[src/rtl/alu_pkg.sv]
// Shared ALU shifter definitions: shift op encodings, default width and
// helpers used to place mux levels into pipeline stages.
package alu_pkg;

  localparam int ALU_WIDTH = 32;

  typedef enum logic [2:0] {
    SH_SLL = 3'b000,
    SH_SRL = 3'b001,
    SH_SRA = 3'b010,
    SH_ROL = 3'b011,
    SH_ROR = 3'b100
  } sh_op_e;

  // Encodings 101..111 are reserved and flagged as op errors.
  localparam logic [2:0] SH_ILLEGAL_MIN = 3'b101;

  function automatic logic op_illegal(input logic [2:0] op);
    return op >= SH_ILLEGAL_MIN;
  endfunction

  function automatic int level_stage(input int k, input int stages, input int shw);
    return (k * stages) / shw;
  endfunction

endpackage

[src/rtl/shifter_level.sv]
// One barrel-shifter mux level: shifts or rotates by DIST when en_i is set.
module shifter_level
  import alu_pkg::*;
#(
  parameter int WIDTH = ALU_WIDTH,
  parameter int DIST  = 1
) (
  input  logic [WIDTH-1:0] data_i,
  input  logic [2:0]       op_i,
  input  logic             en_i,
  input  logic             sign_i,
  output logic [WIDTH-1:0] data_o
);

  always_comb begin
    data_o = data_i;
    if (en_i) begin
      case (op_i)
        SH_SLL:  data_o = {data_i[WIDTH-1-DIST:0], {DIST{1'b0}}};
        SH_SRL:  data_o = {{DIST{1'b0}}, data_i[WIDTH-1:DIST]};
        SH_SRA:  data_o = {{DIST{sign_i}}, data_i[WIDTH-1:DIST]};
        SH_ROL:  data_o = {data_i[WIDTH-1-DIST:0], data_i[WIDTH-1:WIDTH-DIST]};
        SH_ROR:  data_o = {data_i[DIST-1:0], data_i[WIDTH-1:DIST]};
        default: data_o = data_i;
      endcase
    end
  end

endmodule

[src/rtl/pipelined_shifter.sv]
// Pipelined barrel shifter (SLL/SRL/SRA/ROL/ROR) with PIPE_STAGES register
// stages, a globally stalled pipe and valid/ready on both sides.
module pipelined_shifter
  import alu_pkg::*;
#(
  parameter int WIDTH       = ALU_WIDTH,
  parameter int PIPE_STAGES = 2
) (
  input  logic             clk,
  input  logic             reset,
  input  logic             in_valid,
  output logic             in_ready,
  input  logic [WIDTH-1:0] dataA,
  input  logic [WIDTH-1:0] dataB,
  input  logic [2:0]       op,
  output logic             out_valid,
  input  logic             out_ready,
  output logic [WIDTH-1:0] dataOut,
  output logic             op_err
);

  localparam int SHW  = $clog2(WIDTH);
  localparam int CTLW = SHW + 5;          // {op[2:0], amt[SHW-1:0], over, sign}
  localparam int LS   = PIPE_STAGES - 1;

  // Handshake: a beat is taken when in_valid && in_ready and a result is
  // handed over when out_valid && out_ready. The whole pipe advances together
  // whenever in_ready is high, so in_ready depends only on the output side.
  logic adv;
  assign in_ready = !out_valid || out_ready;
  assign adv      = in_ready;

  logic             sin_vld  [PIPE_STAGES];
  logic [CTLW-1:0]  sin_ctl  [PIPE_STAGES];
  logic [WIDTH-1:0] sin_dat  [PIPE_STAGES];
  logic [WIDTH-1:0] sout_dat [PIPE_STAGES];
  logic [WIDTH-1:0] lvl_out  [SHW];

  assign sin_vld[0] = in_valid;
  assign sin_dat[0] = dataA;
  assign sin_ctl[0] = {op, dataB[SHW-1:0], |dataB[WIDTH-1:SHW], dataA[WIDTH-1]};

  for (genvar k = 0; k < SHW; k++) begin : g_lvl
    localparam int STG  = level_stage(k, PIPE_STAGES, SHW);
    localparam bit FIRST = (k == 0) || (level_stage(k - 1, PIPE_STAGES, SHW) != STG);
    localparam bit LAST  = (k == SHW - 1) || (level_stage(k + 1, PIPE_STAGES, SHW) != STG);

    logic [WIDTH-1:0] lvl_in;
    if (FIRST) begin : g_first
      assign lvl_in = sin_dat[STG];
    end else begin : g_chain
      assign lvl_in = lvl_out[k-1];
    end

    shifter_level #(
      .WIDTH (WIDTH),
      .DIST  (1 << k)
    ) u_level (
      .data_i (lvl_in),
      .op_i   (sin_ctl[STG][CTLW-1 -: 3]),
      .en_i   (sin_ctl[STG][2+k]),
      .sign_i (sin_ctl[STG][0]),
      .data_o (lvl_out[k])
    );

    if (LAST) begin : g_last
      assign sout_dat[STG] = lvl_out[k];
    end
  end

  for (genvar s = 0; s < LS; s++) begin : g_stg
    logic             vld_q;
    logic [CTLW-1:0]  ctl_q;
    logic [WIDTH-1:0] dat_q;

    always_ff @(posedge clk) begin
      if (!reset) begin
        vld_q <= 1'b0;
      end else if (adv) begin
        vld_q <= sin_vld[s];
      end
    end

    always_ff @(posedge clk) begin
      if (adv) begin
        ctl_q <= sin_ctl[s];
        dat_q <= sout_dat[s];
      end
    end

    assign sin_vld[s+1] = vld_q;
    assign sin_ctl[s+1] = ctl_q;
    assign sin_dat[s+1] = dat_q;
  end

  // Overshift and illegal-op fix-up happens just before the output register.
  logic [2:0]       l_op;
  logic             l_over;
  logic             l_sign;
  logic [WIDTH-1:0] res_d;
  logic             err_d;

  assign l_op   = sin_ctl[LS][CTLW-1 -: 3];
  assign l_over = sin_ctl[LS][1];
  assign l_sign = sin_ctl[LS][0];

  always_comb begin
    res_d = sout_dat[LS];
    err_d = 1'b0;
    if (op_illegal(l_op)) begin
      res_d = '0;
      err_d = sin_vld[LS];
    end else if (l_over) begin
      case (l_op)
        SH_SLL, SH_SRL: res_d = '0;
        SH_SRA:         res_d = {WIDTH{l_sign}};
        default:        res_d = sout_dat[LS];
      endcase
    end
  end

  logic             out_valid_q;
  logic [WIDTH-1:0] dout_q;
  logic             err_q;

  always_ff @(posedge clk) begin
    if (!reset) begin
      out_valid_q <= 1'b0;
      dout_q      <= '0;
      err_q       <= 1'b0;
    end else if (adv) begin
      out_valid_q <= sin_vld[LS];
      dout_q      <= res_d;
      err_q       <= err_d;
    end
  end

  assign out_valid = out_valid_q;
  assign dataOut   = dout_q;
  assign op_err    = err_q;

endmodule

[config.mk]
export PLATFORM = asap7
export DESIGN_NAME = pipelined_shifter
export DESIGN_NICKNAME = d
export VERILOG_FILES = /design/src/rtl/alu_pkg.sv /design/src/rtl/shifter_level.sv /design/src/rtl/pipelined_shifter.sv
export SDC_FILE = /design/constraint.sdc
export NUM_CORES = 1
export LEC_CHECK = 0
export BUFFER_PORTS_ARGS = -buffer_cell BUFx2_ASAP7_75t_R
export CAP_MARGIN = 10
export CORE_AREA = 1 1 16.5 16.7
export CORNER = TC
export CTS_BUF_LIST = BUFx16f_ASAP7_75t_R
export DETAILED_ROUTE_END_ITERATION = 10
export DIE_AREA = 0 0 17.5 17.7
export PLACE_DENSITY = 0.64
export SLEW_MARGIN = 20
export SYNTH_ARGS = -nofsm -noshare
export SYNTH_HDL_FRONTEND = slang
export SYNTH_SLANG_ARGS = --single-unit
[constraint.sdc]
# times in ps, capacitances in fF
create_clock -name clk -period 470 [get_ports clk]
set_input_delay 94 -clock clk [delete_from_list [all_inputs] [get_ports clk]]
set_output_delay 94 -clock clk [all_outputs]
set_load 0.5 [all_outputs]
* Word-level counts from Yosys, hierarchy flattened
Index checks and enable logic that the tools add are counted.
** Storage, ports and cells
- Flip-flop bits (word level) :: 77
- Bits in latches :: 0
- Bits in writable memories :: 0
- Memory bits (read-only) :: 0
- Input bits :: 71
- Output and inout port bits :: 35
- Word-level logic and storage cells :: 36
- Memories kept :: 0
** Cells by class
- Add/subtract/negate cells :: 0
- $mul :: 0
- Divide/modulo/power cells :: 0
- $lt $le $gt $ge :: 1
- Equality and inequality tests :: 8
- Shift-type cells :: 0
- Muxes and demuxes :: 14
- Bitwise operators :: 0
- Reduce and logical (&&, ||, !) cells :: 7
** Operators with widths (number)
- 32-bit case mux with 5 select lines :: 4
- 32-bit two-way mux :: 7
- 32-bit case mux with 4 select lines :: 1
- 32-bit case mux with 2 select lines :: 1
- 27-bit OR reduction :: 1
- 3-bit by 2-bit == test with 1-bit output (second input constant) :: 4
- 3-bit by 1-bit == test with 1-bit output (second input constant) :: 2
- 3-bit == test (second input constant) :: 2
- 3-bit logical NOT :: 2
- 2-bit OR reduction :: 2
- 3-bit greater-or-equal comparator (second input constant) :: 1
- 1-bit logical NOT :: 1
- 1-bit logical OR :: 1
- 1-bit two-way mux :: 1

* Depth between registers and ports, before layout
Gate-level depths: netlist of the first run.
- Depth after elaboration :: 8
- Depth in mapped cells :: 10
- Gate-level depth less buffers :: 7

* Hierarchy
From an unflattened synthesis of the first run, not the netlist that was laid out.
** Second synthesis, totals
- Cells, all modules :: 903
- Area total of the unflattened synthesis :: 103.299 um^2
** Modules (own cells, without submodules)
- pipelined_shifter :: times used 1, cells an instance 333, area an instance 42.544 um^2, seq. area each 21.578 um^2
- shifter_level at g_lvl[3].u_level :: times used 1, cells an instance 133, area an instance 14.070 um^2, seq. area each 0.000 um^2
- shifter_level at g_lvl[0].u_level :: times used 1, cells an instance 131, area an instance 13.399 um^2, seq. area each 0.000 um^2
- shifter_level at g_lvl[2].u_level :: times used 1, cells an instance 129, area an instance 13.399 um^2, seq. area each 0.000 um^2
- shifter_level at g_lvl[1].u_level :: times used 1, cells an instance 96, area an instance 11.212 um^2, seq. area each 0.000 um^2
- shifter_level at g_lvl[4].u_level :: times used 1, cells an instance 81, area an instance 8.675 um^2, seq. area each 0.000 um^2

* Worst setup path after synthesis of the first run
OpenSTA, ideal clock, no wires.
- Kind :: input to register
- Start point :: input port op[1]
- End point :: register g_stg[0].dat_q[2] (netlist: g_lvl[3].lvl_in[2])
- Library setup time :: 20.3 ps
- Arrival :: 354.1 ps
- Required time :: 449.7 ps
- Setup slack :: 95.6 ps
- Cell stages on the path :: 9
- Buffers on the path :: 2
- Path through :: BUFx6f XOR2x2 BUFx3 NAND2x1 OA211x2 OR3x1 AO32x1 NOR2x1 OA222x2
** On the way
- Cells in the longest elaborated chain, start to end :: 7
- Elaborated cells on any way between the ends :: 11
- Classes of those cells :: 4 x eq/ne; 6 x mux; 1 x reduce/logical
** RTL lines
- from (decl) :: RTL line pipelined_shifter.sv:15 : input logic [2:0] op,
- 3-bit == test (tied with other cells) :: RTL line shifter_level.sv:18 : case (op_i)
- 32-bit case mux with 5 select lines :: RTL line shifter_level.sv:18
- 32-bit two-way mux :: RTL line shifter_level.sv:17 : if (en_i) begin
- 32-bit case mux with 5 select lines :: RTL line shifter_level.sv:18
- 32-bit two-way mux :: RTL line shifter_level.sv:17
- 32-bit case mux with 5 select lines :: RTL line shifter_level.sv:18
- 32-bit two-way mux (*) :: RTL line shifter_level.sv:17
- to (signal assigned) :: RTL line pipelined_shifter.sv:87 : dat_q <= sout_dat[s];
- to (decl) :: RTL line pipelined_shifter.sv:74 : logic [WIDTH-1:0] dat_q;
Mark *: on every way between the ends. The rest lies on a longest branch, timed or not.
A chain may end at the register's enable or synchronous reset.

* Worst setup path in the final report of the first run
- Start point :: input port op[0]
- End point :: register g_stg[0].dat_q[30] (netlist: g_lvl[3].lvl_in[30])
Same word-level chain as after synthesis.

==> results of run 1 <==
==> power by group <==
part           total (mW)  switching [mW]  internal [mW]
sequential          0.255          0.0284          0.227
clock               0.218          0.0822          0.135
combinational       0.322           0.163          0.159
total               0.795           0.274          0.521
==> cell families (layout without fill, tap and decap cells) <==
group,Yosys count,count (layout)
AOI/OAI and AO/OA,459,459
xor gates and xnor gates,3,3
buffers and inverters,157,217
DFF,74,74
and+or+nand+nor,235,235
==> Yosys cell counts (2+ instances only) <==
cell type / instances
OAI21x1_ASAP7_75t_R: 22
AO221x1_ASAP7_75t_R: 65
OA22x2_ASAP7_75t_R: 18
INVx1_ASAP7_75t_R: 73
OR5x1_ASAP7_75t_R: 14
BUFx6f_ASAP7_75t_R: 2
OA33x2_ASAP7_75t_R: 2
NOR2x1_ASAP7_75t_R: 19
AO32x1_ASAP7_75t_R: 25
NAND2x1_ASAP7_75t_R: 32
OA21x2_ASAP7_75t_R: 84
DFFHQNx1_ASAP7_75t_R: 74
XOR2x2_ASAP7_75t_R: 2
OR2x2_ASAP7_75t_R: 25
AND2x2_ASAP7_75t_R: 63
AOI21x1_ASAP7_75t_R: 17
AND3x1_ASAP7_75t_R: 32
OA31x2_ASAP7_75t_R: 11
AND4x1_ASAP7_75t_R: 7
BUFx2_ASAP7_75t_R: 75
BUFx3_ASAP7_75t_R: 6
NAND2x2_ASAP7_75t_R: 2
AOI221x1_ASAP7_75t_R: 3
OR4x1_ASAP7_75t_R: 10
OA211x2_ASAP7_75t_R: 51
OAI22x1_ASAP7_75t_R: 17
AO22x1_ASAP7_75t_R: 9
OR3x1_ASAP7_75t_R: 29
OA222x2_ASAP7_75t_R: 2
AO21x1_ASAP7_75t_R: 128
AOI22x1_ASAP7_75t_R: 3
==> worst min-delay path, cell delays in order (launching register included) <==
cell	delay (ps)
DFFHQNx1_ASAP7_75t_R	47
INVx1_ASAP7_75t_R	10
AO32x1_ASAP7_75t_R	23
==> cell type report <==
type,instances,share of cell area
multi-input cells,697,0.646
well taps,114,0.0285
inverters,73,0.0274
repair buffers,128,0.0848
clock inverters,7,0.00387
clock buffers,9,0.0247
flip-flops and latches,74,0.185
==> layout by cell type (no fill, tap or decap), drive strengths merged, types with 2 or more instances in the layout <==
cell type	instances
AO221	65
OAI21	22
NOR2	19
BUF	137
AOI221	3
AND3	32
XOR2	2
OR3	29
INV	80
OA31	11
AND4	7
OA33	2
AO22	9
OR2	25
OA222	2
AO32	25
AO21	128
NAND2	34
AOI22	3
OA21	84
OR4	10
OA211	51
OA22	18
OR5	14
AOI21	17
DFFHQN	74
AND2	64
OAI22	17
==> worst max-delay path by stage <==
| stage | slack [ps] | cells after the start | to |
|---|---|---|---|
| 4_1_cts | 96 | 9 | g_lvl[3].lvl_in[4] |
| 6_report | 83 | 10 | g_lvl[3].lvl_in[30] |
| 3_3_place_gp | 50 | 8 | g_lvl[3].lvl_in[13] |
| 2_1_floorplan | 96 | 9 | g_lvl[3].lvl_in[2] |
| 3_5_place_dp | 46 | 9 | g_lvl[3].lvl_in[2] |
| 5_1_grt | 82 | 6 | dataOut[19] |
==> routing by layer <==
metal / GRT usage / part of all wire
M7: 0 / 0
M6: 0 / 0
M5: 0.0319 / 0.039
M4: 0.0255 / 0.12
M3: 0.228 / 0.48
M2: 0.272 / 0.36
==> flip-flops by register name (all words and copies together), names as in the netlist <==
name	cells
dataOut	32
out_valid	1
op_err	1
g_stg.vld_q	1
g_lvl.lvl_in	32
g_stg.ctl_q	7
==> results.cfg, run 1 <==
[worst_hold_path]
timing.hold.worst.start = dataOut[22]
worstHoldPathCells = 2
hp-class = reg2reg
worst_hold_endpoint = dataOut[22]

[cells_and_area]
layout.cell_area.non_filler_sq_um = 117
final-seq-area_sq_um = 21.6
multi_input_area_sq_um = 75.4
finalCoreUtilization = 0.491
instances_no_fill = 1102
nets = 1054
area.growth.synth_to_final_pct = 9.54
final_layout_size_suffix_gt1_frac = 0.412
antennaDiodeCount = 0
fillerInstances = 1347

[critical_path]
crit-reg2reg-capture = dataOut[19]
reg2reg_from = g_stg[0].ctl_q[9]
cp_common_cell = BUFx6f_ASAP7_75t_R
critical_path.cell_chain = BUFx2 > OAI21x1 > BUFx6f > NAND2x2 > BUFx6f > OA211x2 > AO32x1 > OR2x2 > AOI21x1 > AOI221x1
critPathMaxFanout = 37
worst_path_top_cell_family_by_delay = compound AO/OA/AOI/OAI gates
worstSetupStartpointType = primary input
reg2reg_slack_ps = 93
worst_r2r_path_depth = 6
cpPeakStageDelay_ps = 50
slowest_stage = OA211x2_ASAP7_75t_R
critical_path_buf_inv_count = 3
worst_ep_required_time_ps = 503
critical_path_arrival_ps = 420
end_kind = flop
worst_setup_path_startpoint = op[0]
worstSetupPathType = in2reg

[clocking]
tritoncts_clock_tree = built
hold_fix_buffers_cts = 0
h-tree-depth = 3
resized_gates_after_cts = 0
clkTransAtPathRegs_ps = 10
clk_path_buf_depth = 2
worst_skew_pair.late_latency_ps = 48
cts_inserted_buffers = 9
cts_root_buf = BUFx16f_ASAP7_75t_R
cts_setup_buffers = 0
clock_sinks = 74

[placement]
port-buffer-count = 105
gp_routability_congestion = 0.640
dp_slack_ps = 46.0
postPlaceCellArea_sq_um = 113
post-dp-hpwl_um = 2320
place_inst = 1086

[power_and_ir_drop]
design_power_total_uw = 795
power.density_cell_area_nw_per_um2 = 6810
power.leakage_nw = 93.8
vdd_ir_drop_max_mv = 3.46

[logic_synthesis]
sequential_element_share_of_the_synthesized_area = 0.202
netlist_top_cells_area = DFFHQNx1_ASAP7_75t_R (20%), AO21x1_ASAP7_75t_R (11%), AO221x1_ASAP7_75t_R (8.9%)
syn-instance-count = 928
warnings_from_yosys = 1
yosys_most_used_dff = DFFHQNx1_ASAP7_75t_R
post_synth.cell_area_avg_sq_um = 0.115
yosys_register_bits = 74
largest_family_of_logic_cells_by_synthesized_area = compound AO/OA/AOI/OAI gates
synth-compound-area-share = 0.502
synthesis.area_sq_um = 107
yosysTopAreaCellShare = 0.202
synth_cell_type_count = 37
postSynthNetCount = 999
synth-xor-area-share = 0.00451
yosys.area_share.adder = 0
async_reset_ff_frac = 0
synthDominantAreaCellType = DFFHQNx1_ASAP7_75t_R
yosys.area_share.simple = 0.201

[timing]
fmax_mhz = 2580
final_critical_path_setup_slack_ps = 83.0
minimum_clock_period_after_layout_ps = 387
tightestPinTransition_ps = 171
setup_viol = 0
report.final.hold_viol_count = 0
tns_ps = 0
worst_hold_slack_ps = 67.5
skew_ps = 3.52
maxSlewViolCount = 0
timing.max_slew.rel_slack = 0.467
rsz_0062_raised_after_global_routing = no
layout_worst_path_cycle_share = 0.823

[drt]
drt-vias-per-instance = 8.98
detailedRoute.firstIterationViolations = 398
routed-wl-m4_um = 353
wl_m3_um = 1470
drt-total-wl_um = 3060
post-route-drc-count = 0
routed-via-count = 9901
drt-m2-wl_um = 1110
first_pass_iters = 4
ant_nets = 0
wl_per_cell_um = 2.77

[global_routing]
global_route.usage.total = 0.115
largest_net_degree_at_the_start_of_global_routing = 40
overflow = 0
global_route_wire_length_before_repair_um = 4580
grt_pass1_vias = 8542

[floorplanning]
total_i_o_pin_count = 106
standard_cell_row_count = 57
die-width_um = 17.5
fp.dieArea_sq_um = 310
core_ar_sq_um = 238
initial_utilization = 0.448
die_span_in_y_um = 17.7

[run]
max-cap-violations = 0

[run_status]
outcome = completed
Power figures use the tool's default switching activity.
==> run 2, diff against run 1 <==
==> constraint.sdc (replaced) <==
# times in ps, capacitances in fF
create_clock -name clk -period 390 [get_ports clk]
set_input_delay 78 -clock clk [delete_from_list [all_inputs] [get_ports clk]]
set_output_delay 78 -clock clk [all_outputs]
set_load 0.5 [all_outputs]
==> run 2 against run 1 <==
Compared with the run above: die area is the same; sequential power rose by 20%; clock skew increased by 0.90 ps; clock power increased by 21%; non-clock buffer count grew 35; clock-buffer cell count stayed put; critical path depth shrank 3; final cell count increased by 3.2%; power increased by 23%; critical endpoint is now dataOut[21]; largest cell class unchanged.
==> results.cfg, run 2 (same netlist as run 1, synthesis figures left out) <==
[clocking]
cts_root_buf = BUFx16f_ASAP7_75t_R
resized_gates_after_cts = 0
cts_inserted_buffers = 9
worst_skew_pair.late_latency_ps = 49
clk_path_buf_depth = 2
hold_fix_buffers_cts = 0
h-tree-depth = 3
clkTransAtPathRegs_ps = 12
tritoncts_clock_tree = built
clock_sinks = 74
cts_setup_buffers = 0

[placement]
post-dp-hpwl_um = 2420
place_inst = 1121
port-buffer-count = 105
gp_routability_congestion = 0.639
dp_slack_ps = 12.7
postPlaceCellArea_sq_um = 117

[timing]
skew_ps = 4.42
maxSlewViolCount = 0
setup_viol = 0
minimum_clock_period_after_layout_ps = 350
final_critical_path_setup_slack_ps = 40.4
report.final.hold_viol_count = 0
tns_ps = 0
rsz_0062_raised_after_global_routing = no
tightestPinTransition_ps = 133
worst_hold_slack_ps = 50.6
timing.max_slew.rel_slack = 0.585
fmax_mhz = 2860
layout_worst_path_cycle_share = 0.897

[global_routing]
global_route.usage.total = 0.117
global_route_wire_length_before_repair_um = 4700
largest_net_degree_at_the_start_of_global_routing = 39
overflow = 0
grt_pass1_vias = 8677

[critical_path]
worst_ep_required_time_ps = 431
crit-reg2reg-capture = dataOut[21]
reg2reg_from = g_stg[0].ctl_q[7]
end_kind = flop
worst_setup_path_startpoint = g_stg[0].ctl_q[7]
worstSetupPathType = reg2reg
cpPeakStageDelay_ps = 76
worstSetupStartpointType = flop
critPathMaxFanout = 23
critical_path_arrival_ps = 391
slowest_stage = DFFHQNx1_ASAP7_75t_R
reg2reg_slack_ps = 40
critical_path.endpoint = dataOut[21]
worst_r2r_path_depth = 7
critical_path.cell_chain = NAND2x1 > OR2x2 > AND2x2 > OA22x2 > AO221x1 > OAI21x1 > AO32x1

[run_status]
outcome = completed

[drt]
routed-via-count = 9967
routed-wl-m4_um = 345
wl_m3_um = 1500
drt-total-wl_um = 3110
wl_per_cell_um = 2.74
detailedRoute.firstIterationViolations = 380
drt-m2-wl_um = 1130
first_pass_iters = 4
drt-vias-per-instance = 8.77
post-route-drc-count = 0
ant_nets = 0

[cells_and_area]
final_layout_size_suffix_gt1_frac = 0.433
area.growth.synth_to_final_pct = 13.2
most-common-layout-cells = AO21x1_ASAP7_75t_R (128), BUFx2_ASAP7_75t_R (105), OA21x2_ASAP7_75t_R (84)
finalCoreUtilization = 0.508
nets = 1089
layout.cell_area.non_filler_sq_um = 121
final_common_cell = AO21x1_ASAP7_75t_R
antennaDiodeCount = 0
instances_no_fill = 1137

[floorplanning]
core_ar_sq_um = 238
standard_cell_row_count = 57
die-width_um = 17.5
initial_utilization = 0.448
die_span_in_y_um = 17.7
fp.dieArea_sq_um = 310
total_i_o_pin_count = 106

[worst_hold_path]
worstHoldPathCells = 2
hp-class = in2reg

[power_and_ir_drop]
design_power_total_uw = 975
power.density_cell_area_nw_per_um2 = 8080
vdd_ir_drop_max_mv = 5.43
power.leakage_nw = 99.8

[run]
max-cap-violations = 0
run 2: area by class of cell:
| cell class | instances | area [sq um] |
|---|---|---|
| clock inverter | 7 | 0.481 |
| timing repair buffer | 163 | 13.8 |
| tap | 114 | 3.32 |
| multi-input combinational | 697 | 75.4 |
| sequential | 74 | 21.6 |
| inverter | 73 | 3.19 |
| fill | 1318 | 117 |
| clock buffer | 9 | 2.89 |
run 2: routing by layer:
metal  track usage  share of wire  up-vias
M5          0.0377          0.043        2
M6               0        0.00032        0
M2           0.277           0.36     5299
M4          0.0259           0.11      119
M3           0.230           0.48      828
M7               0              0        -
M1               -              -     3719
run 2: worst min path at each step:
stage | from | endpoint | slack (ps)
3_5_place_dp | g_lvl[3].lvl_in[6] | g_lvl[3].lvl_in[6] | 67
3_3_place_gp | dataOut[21] | dataOut[21] | 67
2_1_floorplan | g_stg[0].vld_q | out_valid | 55
5_1_grt | dataB[4] | g_stg[0].ctl_q[6] | 50
4_1_cts | dataB[4] | g_stg[0].ctl_q[6] | 49
6_report | dataB[4] | g_stg[0].ctl_q[6] | 51
run 2: power breakdown:
group | internal (mW) | switching, mW
clock network | 0.164 | 0.100
logic | 0.204 | 0.201
registers | 0.273 | 0.0337
total | 0.641 | 0.335
run 2: worst max-delay path: cells and delay by family (launching register included):
kind	cells	cell delay (ps)
flops	1	76
compound gates	4	116
simple gates	3	144
==> run 3, diff against run 2 <==
--- a/config.mk
+++ b/config.mk
@@ -5,14 +5,15 @@
 export SDC_FILE = /design/constraint.sdc
 export NUM_CORES = 1
 export LEC_CHECK = 0
+export ABC_AREA = 1
 export BUFFER_PORTS_ARGS = -buffer_cell BUFx2_ASAP7_75t_R
 export CAP_MARGIN = 10
-export CORE_AREA = 1 1 16.5 16.7
+export CORE_AREA = 1 1 17.8 18
 export CORNER = TC
 export CTS_BUF_LIST = BUFx16f_ASAP7_75t_R
 export DETAILED_ROUTE_END_ITERATION = 10
-export DIE_AREA = 0 0 17.5 17.7
-export PLACE_DENSITY = 0.64
+export DIE_AREA = 0 0 18.8 19
+export PLACE_DENSITY = 0.63
 export SLEW_MARGIN = 20
 export SYNTH_ARGS = -nofsm -noshare
 export SYNTH_HDL_FRONTEND = slang
==> run 3 against run 2 <==
Compared with the run above: final area increased by 14%; maximum frequency decreased by 4.6%; power increased by 4.3%; via count decreased by 6.9%; worst setup slack got worse by 17 ps; clock-buffer cell count unchanged; non-clock buffer count decreased by 21; synthesized area increased by 17%; clock power increased by 6%; core utilization decreased by 1.7 points; first-iteration DRC count decreased by 62%; clock skew decreased by 0.52 ps; largest cell class unchanged.
==> results.cfg, run 3 <==
[logic_synthesis]
warnings_from_yosys = 1
syn-instance-count = 1122
yosys_most_used_dff = DFFHQNx1_ASAP7_75t_R
netlist_top_cells_area = OAI21x1_ASAP7_75t_R (19%), AOI21x1_ASAP7_75t_R (18%), DFFHQNx1_ASAP7_75t_R (17%)
async_reset_ff_frac = 0
post_synth_most_frequent_cells = NAND2x1_ASAP7_75t_R (210), OAI21x1_ASAP7_75t_R (208), AOI21x1_ASAP7_75t_R (193)
sequential_element_share_of_the_synthesized_area = 0.173
yosysTopAreaCellShare = 0.194
synthDominantAreaCellType = OAI21x1_ASAP7_75t_R
synthesis.area_sq_um = 125
post_synth.cell_area_avg_sq_um = 0.111
synth_cell_type_count = 32
synthMostInstantiatedCell = NAND2x1_ASAP7_75t_R
postSynthNetCount = 1193
yosys_register_bits = 74

[drt]
drt-m2-wl_um = 1140
routed-via-count = 9282
drt-vias-per-instance = 7.02
wl_m3_um = 1350
drt-total-wl_um = 2710
wl_per_cell_um = 2.05
post-route-drc-count = 0
detailedRoute.firstIterationViolations = 146
first_pass_iters = 3
ant_nets = 0
routed-wl-m4_um = 151

[cells_and_area]
nets = 1265
area.growth.synth_to_final_pct = 10.2
final_common_cell = NAND2x1_ASAP7_75t_R
antennaDiodeCount = 0
most-common-layout-cells = NAND2x1_ASAP7_75t_R (210), OAI21x1_ASAP7_75t_R (208), AOI21x1_ASAP7_75t_R (193)
final_layout_size_suffix_gt1_frac = 0.189

[timing]
maxSlewViolCount = 0
tns_ps = 0
minimum_clock_period_after_layout_ps = 367
skew_ps = 3.89
report.final.hold_viol_count = 0
setup_viol = 0
worst_hold_slack_ps = 51.7
layout_worst_path_cycle_share = 0.940
rsz_0062_raised_after_global_routing = no
tightestPinTransition_ps = 125
fmax_mhz = 2730
timing.max_slew.rel_slack = 0.608

[clocking]
resized_gates_after_cts = 0
worst_skew_pair.late_latency_ps = 48
clock_sinks = 74
tritoncts_clock_tree = built
hold_fix_buffers_cts = 0
clkTransAtPathRegs_ps = 12
cts_setup_buffers = 0
cts_root_buf = BUFx16f_ASAP7_75t_R
cts_inserted_buffers = 9
h-tree-depth = 3
clk_path_buf_depth = 2

[placement]
port-buffer-count = 105
gp_routability_congestion = 0.572
post-dp-hpwl_um = 2200

[global_routing]
largest_net_degree_at_the_start_of_global_routing = 60
global_route_wire_length_before_repair_um = 4400
grt_pass1_vias = 8608
overflow = 0
global_route.usage.total = 0.0949

[critical_path]
worst_ep_required_time_ps = 421
worstSetupStartpointType = flop
critical_path_arrival_ps = 398
end_kind = flop
worstSetupPathType = reg2reg
critPathMaxFanout = 41

[floorplanning]
standard_cell_row_count = 62
die_span_in_y_um = 19
fp.dieArea_sq_um = 357
initial_utilization = 0.445
die-width_um = 18.8
total_i_o_pin_count = 106
core_ar_sq_um = 280

[power_and_ir_drop]
design_power_total_mw = 1.02
vdd_ir_drop_max_mv = 3.20
power.density_cell_area_nw_per_um2 = 7400
power.leakage_nw = 106

[run_status]
outcome = completed

[run]
max-cap-violations = 0

[worst_hold_path]
hp-class = in2reg
==> run 3: cell count changes in the layout (fill, tap and decap cells not counted), sizes merged, moves of 71 or more <==
| cell | change |
|---|---|
| OAI21 | +186 |
| OA21 | -71 |
| AO21 | -120 |
| NAND2 | +179 |
| NOR2 | +80 |
| AOI21 | +176 |
==> run 3: worst paths after layout <==
path,startpoint,endpoint,slack (ps),cells past startpoint
worst max-delay path,g_stg[0].ctl_q[8],dataOut[29],23,11
worst min-delay path,dataB[3],g_stg[0].ctl_q[5],52,2
worst max register to register,g_stg[0].ctl_q[8],dataOut[29],23,11
worst min register to register,g_stg[0].vld_q,out_valid,66,2
==> run 3: worst max-delay path, stage by stage, from the launching register on <==
cell and delay [ps]:
DFFHQNx1_ASAP7_75t_R 67, AND2x2_ASAP7_75t_R 37, NOR2x2_ASAP7_75t_R 25, NOR2x2_ASAP7_75t_R 29
INVx2_ASAP7_75t_R 13, BUFx10_ASAP7_75t_R 32, AOI21x1_ASAP7_75t_R 23, AOI22x1_ASAP7_75t_R 28
AOI21x1_ASAP7_75t_R 16, OAI21x1_ASAP7_75t_R 22, NAND2x1_ASAP7_75t_R 13, AOI21x1_ASAP7_75t_R 13
==> run 3: cell families (layout without fill, tap and decap cells) <==
logic type | after synthesis | after routing | share of synthesized area
AO/OA/AOI/OAI | 450 | 450 | 0.424
AND/OR/NAND/NOR | 390 | 390 | 0.297
buffers and inverters | 206 | 283 | 0.104
flip-flops | 74 | 74 | 0.173
XOR/XNOR | 2 | 2 | 0.00257
==> run 3: routing by layer <==
metal / global-route usage / share of wire / vias to the layer above
M1: - / - / 3840
M2: 0.237 / 0.42 / 5025
M3: 0.186 / 0.50 / 350
M4: 0.0162 / 0.056 / 67
M5: 0.0222 / 0.023 / 0
M6: 0 / 0 / 0
M7: 0 / 0 / -
==> run 3: final cells by class <==
cell class | instances | area, sq um
sequential | 74 | 21.6
multi-input combinational | 842 | 90.3
tap | 124 | 3.62
clock buffer | 9 | 2.89
fill | 1574 | 143
timing repair buffer | 142 | 12.6
clock inverter | 7 | 0.875
inverter | 125 | 5.63
==> run 3: metrics by stage <==
step,instances,cell area [sq um],util,setup slack [ps]
after CTS,1323,137,0.490,38.1
after global routing,1323,137,0.490,17.7
after global placement,1307,134,0.477,23.6
after floorplan,1122,125,-,64.3
after detailed placement,1307,134,0.477,22.8
final,1323,137,0.490,23.4
==> run 3: power by group <==
part           leakage (nW)  total [mW]  internal (mW)  switching, mW
Clock                  5.39       0.280          0.168          0.112
Sequential             16.8       0.284          0.267         0.0167
Combinational          83.7       0.453          0.156          0.297
Total                   106        1.02          0.591          0.426
